==> src/rtl/mem_wb_stage.sv <==
// mem_wb_stage: MEM/WB pipeline register and writeback formatter.
//
// Captures the memory stage's ALU result, raw read word and control bits on each rising edge.
// Load data is extracted by byte offset and width, then sign- or zero-extended.
// The selected writeback value, destination and write strobe are presented from registers.
// Also flags misaligned loads and counts retired instructions.
//
// Ports:
//   Clock, Reset              rising-edge clock, synchronous active-high reset
//   Stall, Flush              hold all state / insert a bubble (Flush wins over Stall)
//   In_Valid                  incoming slot holds a real instruction
//   R_Enable, R_Width,        load control: enable, width (00 word, 01 half, 10 byte,
//   R_Signed                  11 word), sign-extend select
//   WB_Sel                    writeback source (00 ALU, 01 load, 10 link, 11 ALU)
//   RegWrite, Dest_Reg        register-file write request and destination
//   ALUResult, R_Data,        ALU result / load byte address, raw aligned memory word,
//   PC_Plus_Four              link value
//   WB_Data, WB_Dest,         registered writeback value, destination, write strobe
//   WB_RegWrite
//   WB_Valid, Misaligned      registered slot valid and misaligned-load flag
//   Retire_Count              wrapping count of retired instructions
module mem_wb_stage #(
  parameter int unsigned DATA_W = 32,  // only 32 is supported
  parameter int unsigned REG_AW = 5
) (
  input  logic              Clock,
  input  logic              Reset,
  input  logic              Stall,
  input  logic              Flush,
  input  logic              In_Valid,
  input  logic              R_Enable,
  input  logic [1:0]        R_Width,
  input  logic              R_Signed,
  input  logic [1:0]        WB_Sel,
  input  logic              RegWrite,
  input  logic [REG_AW-1:0] Dest_Reg,
  input  logic [DATA_W-1:0] ALUResult,
  input  logic [DATA_W-1:0] R_Data,
  input  logic [DATA_W-1:0] PC_Plus_Four,
  output logic [DATA_W-1:0] WB_Data,
  output logic [REG_AW-1:0] WB_Dest,
  output logic              WB_RegWrite,
  output logic              WB_Valid,
  output logic              Misaligned,
  output logic [31:0]       Retire_Count
);

  logic [1:0]        off;
  logic [7:0]        sel_byte;
  logic [15:0]       sel_half;
  logic              is_byte;
  logic              is_half;
  logic [DATA_W-1:0] load_data;
  logic              misalign;
  logic [DATA_W-1:0] wb_data_d;
  logic              wb_we_d;

  always_comb begin
    off      = ALUResult[1:0];
    is_byte  = (R_Width == 2'b10);
    is_half  = (R_Width == 2'b01);

    // Little-endian byte lane select.
    case (off)
      2'd0:    sel_byte = R_Data[7:0];
      2'd1:    sel_byte = R_Data[15:8];
      2'd2:    sel_byte = R_Data[23:16];
      default: sel_byte = R_Data[31:24];
    endcase
    sel_half = off[1] ? R_Data[31:16] : R_Data[15:0];

    if (is_byte) begin
      load_data = {{24{R_Signed & sel_byte[7]}}, sel_byte};
    end else if (is_half) begin
      load_data = {{16{R_Signed & sel_half[15]}}, sel_half};
    end else begin
      load_data = R_Data;
    end

    // Byte loads can never be misaligned; width 11 behaves as a word.
    misalign = In_Valid & R_Enable &
               (is_half ? off[0] : (!is_byte && (off != 2'b00)));

    case (WB_Sel)
      2'b01:   wb_data_d = load_data;
      2'b10:   wb_data_d = PC_Plus_Four;
      default: wb_data_d = ALUResult;
    endcase

    wb_we_d = RegWrite & In_Valid & ~misalign & (Dest_Reg != '0);
  end

  always_ff @(posedge Clock) begin
    if (Reset) begin
      WB_Data      <= '0;
      WB_Dest      <= '0;
      WB_RegWrite  <= 1'b0;
      WB_Valid     <= 1'b0;
      Misaligned   <= 1'b0;
      Retire_Count <= '0;
    end else begin
      // An instruction retires when it leaves the stage, i.e. on the first
      // unstalled edge while it is held, so a long stall counts it once.
      if (WB_Valid && !Stall) begin
        Retire_Count <= Retire_Count + 32'd1;
      end
      if (Flush) begin
        WB_Data     <= '0;
        WB_Dest     <= '0;
        WB_RegWrite <= 1'b0;
        WB_Valid    <= 1'b0;
        Misaligned  <= 1'b0;
      end else if (!Stall) begin
        WB_Data     <= wb_data_d;
        WB_Dest     <= Dest_Reg;
        WB_RegWrite <= wb_we_d;
        WB_Valid    <= In_Valid;
        Misaligned  <= misalign;
      end
    end
  end

endmodule

==> config.mk <==
export PLATFORM = ihp-sg13g2
export DESIGN_NAME = mem_wb_stage
export DESIGN_NICKNAME = d
export VERILOG_FILES = /design/src/rtl/mem_wb_stage.sv
export SDC_FILE = /design/constraint.sdc
export NUM_CORES = 1
export LEC_CHECK = 0
export BUFFER_PORTS_ARGS = -buffer_cell sg13g2_buf_4
export CORE_MARGIN = 20
export CORE_UTILIZATION = 52
export DETAILED_ROUTE_END_ITERATION = 7
export GPL_TIMING_DRIVEN = 1
export PLACE_DENSITY = 0.82
export SETUP_SLACK_MARGIN = 0.2
export SLEW_MARGIN = 20
export SYNTH_ARGS = -nofsm -noshare
export SYNTH_HDL_FRONTEND = slang
export SYNTH_SLANG_ARGS = --single-unit
==> constraint.sdc <==
create_clock -name Clock -period 1.3 [get_ports Clock]
set_input_delay 0 -clock Clock [delete_from_list [all_inputs] [get_ports Clock]]
set_output_delay 0 -clock Clock [all_outputs]
set_load 0.005 [all_outputs]
Word level (Yosys, flattened, before mapping)

Index checks and enable logic that the tools add are counted.

Memories: 0
Latch bits: 0
RAM bits: 0
Register bits after elaboration: 72
Memory bits (read-only): 0

Equality and inequality tests: 6
Multiply operators: 0
$lt $le $gt $ge: 0
Muxes and demuxes: 6
$add $sub $neg: 1
Divide/modulo/power cells: 0
Shift-type cells: 0
Reduce and logical (&&, ||, !) cells: 8
Bitwise logic cells: 8

Operator list:

| kind                                                 | number |
|---|---|
| 2-to-1 mux 32 bit                                    | 2 |
| one-hot mux 32 bit (2 select lines)                  | 1 |
| adder 32 x 1 -> 32 bit (second input constant)       | 1 |
| one-hot mux 8 bit (3 select lines)                   | 1 |
| 2-to-1 mux 16 bit                                    | 1 |
| bitwise AND 1 bit                                    | 7 |
| equality test 2 x 1 -> 1 bit (second input constant) | 3 |
| equality test 2 bit (second input constant)          | 3 |
| nonzero test 5 bit                                   | 1 |
| logical AND 1 bit                                    | 2 |
| logical NOT 1 bit                                    | 2 |
| logical NOT 2 bit                                    | 1 |
| nonzero test 2 bit                                   | 1 |
| OR reduction 2 bit                                   | 1 |
| 2-to-1 mux 1 bit                                     | 1 |
| NOT 1 bit                                            | 1 |

Depth between registers and ports, before layout

Gate-level depths: netlist of run 1.

Depth in word-level cells: 8
Mapped depth: 8
Depth with buffers taken out: 5

Worst setup path after synthesis of run 1

OpenSTA, ideal clock, no wires.

Path kind: register -> register
Start point: register Retire_Count[11]
End point: register Retire_Count[31]
Clock period less this slack: 1195 ps
Cell stages (with the launch flop): 7
Arrival time: 1073 ps
Required time: 1178 ps
Slack: 105 ps
Cell sequence: dfrbpq_1 -> nand4_1 -> nor4_2 -> nand4_1 -> buf_4 -> or3_1 -> a21oi_2

Word-level cells in the longest chain between the ends: 1

RTL lines:

| what                     | line | source |
|---|---|---|
| start: declaration       | 45   | `output logic [31:0] Retire_Count` |
| start signal: assignment | 105  | `Retire_Count <= Retire_Count + 32'd1;` |
| adder 32 x 1 -> 32 bit   | 105  |  |

No other way between the ends.
A chain may end at the register's enable or synchronous reset.

Final worst setup path of run 1

Start point: register Retire_Count[11]
End point: register Retire_Count[22]

Same word-level chain as after synthesis.

==> results of run 1 <==
[cell type report]
class / instances / area, sq um / share of cell area, %
multi-input cells: 363 / 4570 / 33.1
repair buffers: 345 / 4460 / 32.3
flip-flops and latches: 72 / 3560 / 25.8
tie cells: 72 / 523 / 3.79
clock buffers: 24 / 443 / 3.21
inverters: 37 / 205 / 1.49
clock inverters: 8 / 43.5 / 0.316
[through the flow]
| step | hold WS, ns | instance area [sq um] | std cells | util, % | total power [mW] |
|---|---|---|---|---|---|
| after global routing | -0.188 | 13800 | 921 | 85.9 | 5.80 |
| after global placement | 0.161 | 12000 | 803 | 74.8 | 3.80 |
| final | -0.174 | 13800 | 921 | 85.9 | 5.65 |
| after floorplan | 0.115 | 9150 | 591 | - | 3.45 |
| after CTS | -0.182 | 13400 | 898 | 83.8 | 5.57 |
| after detailed placement | 0.164 | 12000 | 803 | 74.8 | 3.82 |
[report_power, final]
group / switching [mW] / internal (mW)
Clock: 0.715 / 1.01
Sequential: 0.0206 / 3.06
Combinational: 0.366 / 0.485
Total: 1.10 / 4.55
[flip-flops by register name, summed over array words and instances (netlist names)]
| register | flops |
|---|---|
| Retire_Count | 32 |
| WB_Data | 32 |
| WB_Dest | 5 |
| Misaligned | 1 |
| WB_RegWrite | 1 |
| WB_Valid | 1 |
[cells by family after synthesis]
family	count (synthesis)	synth area share, %
buf+inv	84	6.81
flops	72	40.9
xor+xnor	26	4.37
simple gates	157	16.8
mux	60	14.5
compound gates	120	16.6
other cells	1	0.0841
[Yosys cell counts (5+ instances only)]
cell type         n
sg13g2_or3_1      7
sg13g2_nand2_1   30
sg13g2_nor2_1    33
sg13g2_a221oi_1  59
sg13g2_nand3_1    9
sg13g2_buf_1     34
sg13g2_a21oi_2    5
sg13g2_nor2b_1   10
sg13g2_xor2_1    17
sg13g2_nand4_1   18
sg13g2_o21ai_1   35
sg13g2_a21oi_1   21
sg13g2_and2_1    22
sg13g2_dfrbpq_1  72
sg13g2_xnor2_1    9
sg13g2_buf_2      9
sg13g2_nand2b_1   9
sg13g2_mux4_1     8
sg13g2_inv_1     37
sg13g2_mux2_1    52
[worst max-delay path, cell delays in order (launching register included)]
cell	delay [ns]
sg13g2_dfrbpq_1	0.20
sg13g2_nand4_1	0.23
sg13g2_nor4_2	0.21
sg13g2_buf_1	0.20
sg13g2_nand3_1	0.17
sg13g2_or3_1	0.17
sg13g2_a21oi_1	0.13
[final timing paths]
kind / endpoint
worst max register to register: Retire_Count[22]
worst min-delay path: Retire_Count[26]
worst min register to register: WB_Data[7]
worst max-delay path: Retire_Count[22]
[layer usage]
metal   vias up  routed length, um  share of wire, %  global-route usage, %
Metal4        0               2890               9.7                   1.32
Metal2     2767              15300                51                   33.3
Metal3      376              11700                39                   17.1
Metal1     2682                  -                 -                      -
Metal5        -                  0                 0                      0
[repair_timing]
item                                    4_1_cts  5_1_grt
gates resized for setup                      15       33
endpoints found under the setup margin       24       31
endpoints found under the hold margin        49       10
hold buffers                                 50        1
setup buffers                                13       22
pin swaps                                    10       22
==> results.md, run 1 <==
- The flow ran to the end, but the final reports show violations.
- The checks that failed: hold timing, fanout limit, setup timing.
- The routed layout has 5,825 vias.
- The worst clock skew on the final layout is 0.00962 ns.
- The area enclosed by the die boundary is 28,500 sq um.
- The repair_antennas step left the layout with diodes totalling 0.
- The synthesized design contains about 70 register bits.
- The area growth from synthesis to layout is 59.8%.
- The total global routing overflow is 0.
- The number of DRC markers in iteration 0 is 543.
- The starting density of the core is between 50% and 60%.
- The first global-routing pass estimated 39.5 mm of wire.
- Sorting the synthesized cells by area gives the leading types as sg13g2_dfrbpq_1, sg13g2_mux2_1, sg13g2_a221oi_1, sg13g2_o21ai_1, sg13g2_mux4_1.
- The arrival time of data at the critical path endpoint is about 1.6 ns.
- The cell depth of the worst flop-to-flop path is 6.
- 185 I/O pins were placed.
- In this run the clock root is driven by a sg13g2_buf_4.
- The worst slack at placement is roughly 0.012 ns.
- Across the placement rows, the number of tap cells is 0.
- The level count of the clock H-tree is 4.
- The kind of start point of the critical path is a flop.
- Leaving out fill and tap cells, the most frequent cell in the layout is sg13g2_buf_4.
- Of the available clock period, the critical path in the final layout requires 112%.
- The residual DRC count is 0.
- The core region is 16,000 sq um.
- After detailed routing, the number of vias per cell comes to 6.32.
- The worst hold path depth is 2.
- For the pin with the worst max-slew slack, the measured transition is ~0.27 ns.
- The final setup slack of the worst path is -0.152 ns.
- The number of slew-limit violations in the final report is 0.
- The final wirelength is 29.8 mm.
- Across all register-to-register paths, the minimum setup slack is -0.15 ns.
- The type of the most critical hold path is input pin to flop.
- The area of the mapped netlist is 8630 sq um.
- For this design, the sink count on the clock tree is 72.
- Measured along the x axis, the die boundary spans ~170 um.
- The count of yosys warnings during synthesis is 1.
- The flip-flop cell with the highest count after synthesis is sg13g2_dfrbpq_1.
- The startpoint identified for the worst register-to-register timing path is Retire_Count[11].
- The filler cells instantiated in the layout total approximately 500.
- In this run the worst path has a maximum fanout of 6.
- After layout, the minimum clock period comes to 1.45 ns.
- The worst-skew pair later-pin latency is about 0.34 ns.
- For this run, the post-layout net count is slightly above 1,000.
- For the worst setup path, the data required time is around 1.5 ns.
- The initial antenna violation count is 0.
- The number of setup violations in the final report is 13.
- TritonCTS built the clock tree.
- Timing would allow up to roughly 0.69 GHz.
- In this run, CTS created clock tree buffers numbering 17.
- The standby leakage power is just under 300 nW.
- After clock tree synthesis, the clock-pin slew on the worst setup and hold paths is around 0.040 ns.
- In the layout the commonest cells are sg13g2_buf_4, sg13g2_buf_1, sg13g2_tiehi.
- The placer's final routability congestion estimate is around 0.61.
- The maximum buffer depth of the clock tree is 2.
- The power density over the cells is 410 nW/um^2.
- STA classifies the critical path endpoint as a flop.
- Of the post-synthesis cell area, the dominant cell type holds just over 40%.
- The critical hold path startpoint is Reset.
- In the final layout, the share of cells above drive strength 1 is 28.8%.
- The class of the most critical setup path is flop to flop.
- The final hold violation count is 9.
- Entering global routing, the biggest net connects 17 pins.
- The max-fanout violation count is 1.
- The number of different library cells used by synthesis comes to 33.
- Summed over all nets, the half-perimeter wirelength after detailed placement is about 20 mm.
- The final-layout worst hold slack is -0.174 ns.
- Port buffering added around 180 buffers.
- The post-synthesis cell count is 520.
- Across the VDD grid, the largest voltage drop is approximately 4.2 mV.
- Setup repair after global routing could not meet its margin everywhere.
- The remaining antenna violation count after routing is 0.
- The average instance in the mapped netlist occupies about 17 sq um.
- Row generation in the floorplan step produced 33 rows.
- The headroom to the max-slew limit is 89.1%.
- The largest total area in the synthesized netlist belongs to sg13g2_dfrbpq_1.
- The total negative slack is -0.700 ns.
- The max capacitance violation total is 0.
- The most critical setup path has its startpoint at Retire_Count[11].
- The number of optimization iterations in the first detailed-route pass is 5.
- The number of global-route vias before repair is about 5,400.
- The overall routing resource usage is approximately 12%.
- The proportion of synthesized chip area in sequential cells is 40.9%.
- The die height is 169 um.
- The post-detailed-route wirelength per cell is around 32 um.
(Power assumes the default switching activity.)
==> inputs of run 2 (changes only) <==
--- a/config.mk
+++ b/config.mk
@@ -8,10 +8,10 @@
 export BUFFER_PORTS_ARGS = -buffer_cell sg13g2_buf_4
 export CORE_MARGIN = 20
 export CORE_UTILIZATION = 52
+export CTS_CLUSTER_DIAMETER = 150
 export DETAILED_ROUTE_END_ITERATION = 7
 export GPL_TIMING_DRIVEN = 1
 export PLACE_DENSITY = 0.82
-export SETUP_SLACK_MARGIN = 0.2
 export SLEW_MARGIN = 20
 export SYNTH_ARGS = -nofsm -noshare
 export SYNTH_HDL_FRONTEND = slang
==> results.md, run 2 (synthesis results as in run 1) <==
- The initial antenna violation count came to 0 (unchanged).
- The remaining antenna violation count after routing is 0 (unchanged).
- The slack of the worst reg-to-reg path is 0.01 ns (+0.16 ns).
- The total global routing overflow is 0 (unchanged).
- The TritonCTS clock tree is built.
- The wire length of the first global-routing pass is 39.0 mm (-1.2%).
- The biggest fanout along the worst timing path is 3 (-3).
- Leaving out fill and tap cells, the most frequent cell in the layout is sg13g2_buf_4.
- The number of sinks on the clock net is 72 (unchanged).
- The maximum buffer depth of the clock tree is 2 (unchanged).
- The starting density of the core came to 53.8% (unchanged).
- The die height is 169 um (unchanged).
- The fraction of layout cells with a size suffix above 1 is 26.0% (-2.8 points).
- The source of the worst register-to-register timing path is Retire_Count[11].
- The checks that failed: hold timing, fanout limit.
- The pin count of the biggest net entering global routing came to 17 (unchanged).
- The net count of the finished layout is 991 (-2.9%).
- The number of rows created at floorplan came to 33 (unchanged).
- The required time of the critical path came to 1.50 ns (about the same).
- The maximum clock frequency is 0.776 GHz (+13%).
- The worst stage delay on the critical path was 0.19 ns (-0.04 ns).
- The max-fanout violation count is 1 (unchanged).
- The count of inserted antenna diode cells is 0 (unchanged).
- Setup repair after global routing could not meet its margin everywhere.
- The via count is 5,251 (-9.9%).
- The utilization of the core after routing is 82.9% (-3.1 points).
- The number of DRC markers in iteration 0 is 342 (-37%).
- The power consumption came to 5.49 mW (-2.8%).
- The tap cell count was 0 (unchanged).
- The post-detailed-route wirelength per cell is 29.3 um (-9.6%).
- The final critical delay including setup and external delays is 1.29 ns (-0.162 ns).
- The largest registers in the layout are Retire_Count (32), WB_Data (32), WB_Dest (5).
- The final hold violation count is 1 (-8).
- The type of the most critical hold path is input pin to flop.
- The headroom to the max-slew limit is 89.7% (+0.61 points).
- The number of buffers added on ports is 184 (unchanged).
- The area enclosed by the die boundary was 28,500 sq um (unchanged).
- The worst hold path terminates at WB_Data[14].
- The die span in x is 169 um (unchanged).
- The power density over the cells is 413 nW/um^2 (+0.78%).
- The critical hold path startpoint is ALUResult[14].
- The worst-skew pair later-pin latency came to 0.33 ns (about the same).
- The actual slew at the worst max-slew pin came to 0.257 ns (-0.0154 ns).
- The placer's final routability congestion estimate is 0.623 (+1.8%).
- The residual DRC count is 0 (unchanged).
- The arrival time of data at the critical path endpoint is 1.49 ns (-0.15 ns).
- The level count of the clock H-tree is 4 (unchanged).
- The final wirelength is 25.9 mm (-13%).
- The number of buffers created by CTS is 17 (unchanged).
- The endpoint of the worst-slack reg-to-reg timing path is Retire_Count[29].
- The number of global-route vias before repair was 5,279 (-2.6%).
- The worst setup path is launched from a flop.
- The clock-pin transition on the worst setup and hold timing paths is 0.03 ns (about the same).
- The cell depth of the worst flop-to-flop path is 7 (+1).
- The number of slew-limit violations in the final report is 0 (unchanged).
- The worst clock skew on the final layout is 0.00776 ns (-0.00186 ns).
- The post-placement cell area is 12,100 sq um (+0.38%).
- The peak ir drop on the vdd network was 16.4 mV (+290%).
- The run finished, with violations left.
- The half-perimeter wire length of the detailed placement result is 20.5 mm (+2.2%).
- The share of the clock period used by the worst path is 99.2% (-12 points).
- The class of the most critical setup path is flop to flop.
- The number of optimization iterations in the first detailed-route pass is 4 (-1).
- The root buffer cell chosen for the clock tree is sg13g2_buf_4.
- The critical path goes through nand4_1 -> nor4_2 -> nand4_1 -> buf_2 -> buf_2 -> or3_1 -> a21oi_2.
- The worst hold path depth is 3 (+1).
- The overall routing resource usage is 12.3% (-0.11 points).
- In the layout the commonest cells are sg13g2_buf_4, sg13g2_tiehi, sg13g2_buf_1.
- The max capacitance violation total is 0 (unchanged).
- The layout overhead on the synthesized area is 54.1%.
- The final instance area was 13,300 sq um (-3.6%).
- The standby leakage power is 295 nW (+2.4%).
- The placeable core region is 16,000 sq um (unchanged).
- The kind of end point of the critical path is a flop.
- The via-per-instance ratio is 5.94 (-6.1%).
- The final-layout worst hold slack is -0.00227 ns (+0.171 ns).
- The count of boundary I/O pins is 185 (unchanged).
- The number of setup violations in the final report was 0 (-13).
- The largest individual stage delay along the critical path comes from the cell sg13g2_dfrbpq_2.
-- run 2: report_power, final --
group,internal (mW),switching [mW],total [mW]
Clock,0.945,0.649,1.59
Sequential,3.06,0.0203,3.08
Combinational,0.476,0.344,0.820
Total,4.48,1.01,5.49
-- run 2: routing by layer --
metal	routed length, um	vias to the layer above	GRT usage (%)
Metal1	-	2611	-
Metal2	14200	2431	33.6
Metal3	10400	209	16.8
Metal4	1310	0	0.900
Metal5	0	-	0
-- run 2: per-stage QoR --
step | setup TNS [ns] | cells | worst slack (ns)
floorplan | 0 | 591 | 0.105
global placement | 0 | 809 | 0.0526
detailed placement | -0.0342 | 809 | -0.0236
CTS | 0 | 883 | 0.0117
global route | -0.507 | 884 | -0.100
finish | 0 | 884 | 0.0106
-- run 2: worst max path at each step --
stage	slack [ns]	depth (start not counted)	to	startpoint
floorplan	0.10	6	Retire_Count[31]	Retire_Count[11]
global placement	0.05	7	Retire_Count[28]	Retire_Count[5]
detailed placement	-0.02	7	Retire_Count[29]	Retire_Count[5]
CTS	0.01	7	WB_Data[15]	Reset
global route	-0.10	7	Retire_Count[31]	Retire_Count[11]
finish	0.01	7	Retire_Count[29]	Retire_Count[11]
-- run 2: layout make-up --
cell class	count	area (sq um)
clock buffer	17	392
multi-input combinational	363	4510
sequential	72	3530
timing repair buffer	315	4100
clock inverter	8	43.5
inverter	37	201
fill	596	2750
tie	72	523
-- run 2: worst max-delay path, delay by kind of cell (launching register included) --
kind	cells	cell delay [ns]
AND/OR/NAND/NOR	4	0.68
AO/OA/AOI/OAI	1	0.08
buffers and inverters	2	0.23
flip-flops	1	0.19
-- run 2: repair_timing --
item,4_1_cts,5_1_grt
pin swaps,2,3
hold buffers,47,0
setup buffers,2,2
resized for setup,0,8
endpoints found under the hold margin,40,0
endpoints found under the setup margin,2,19
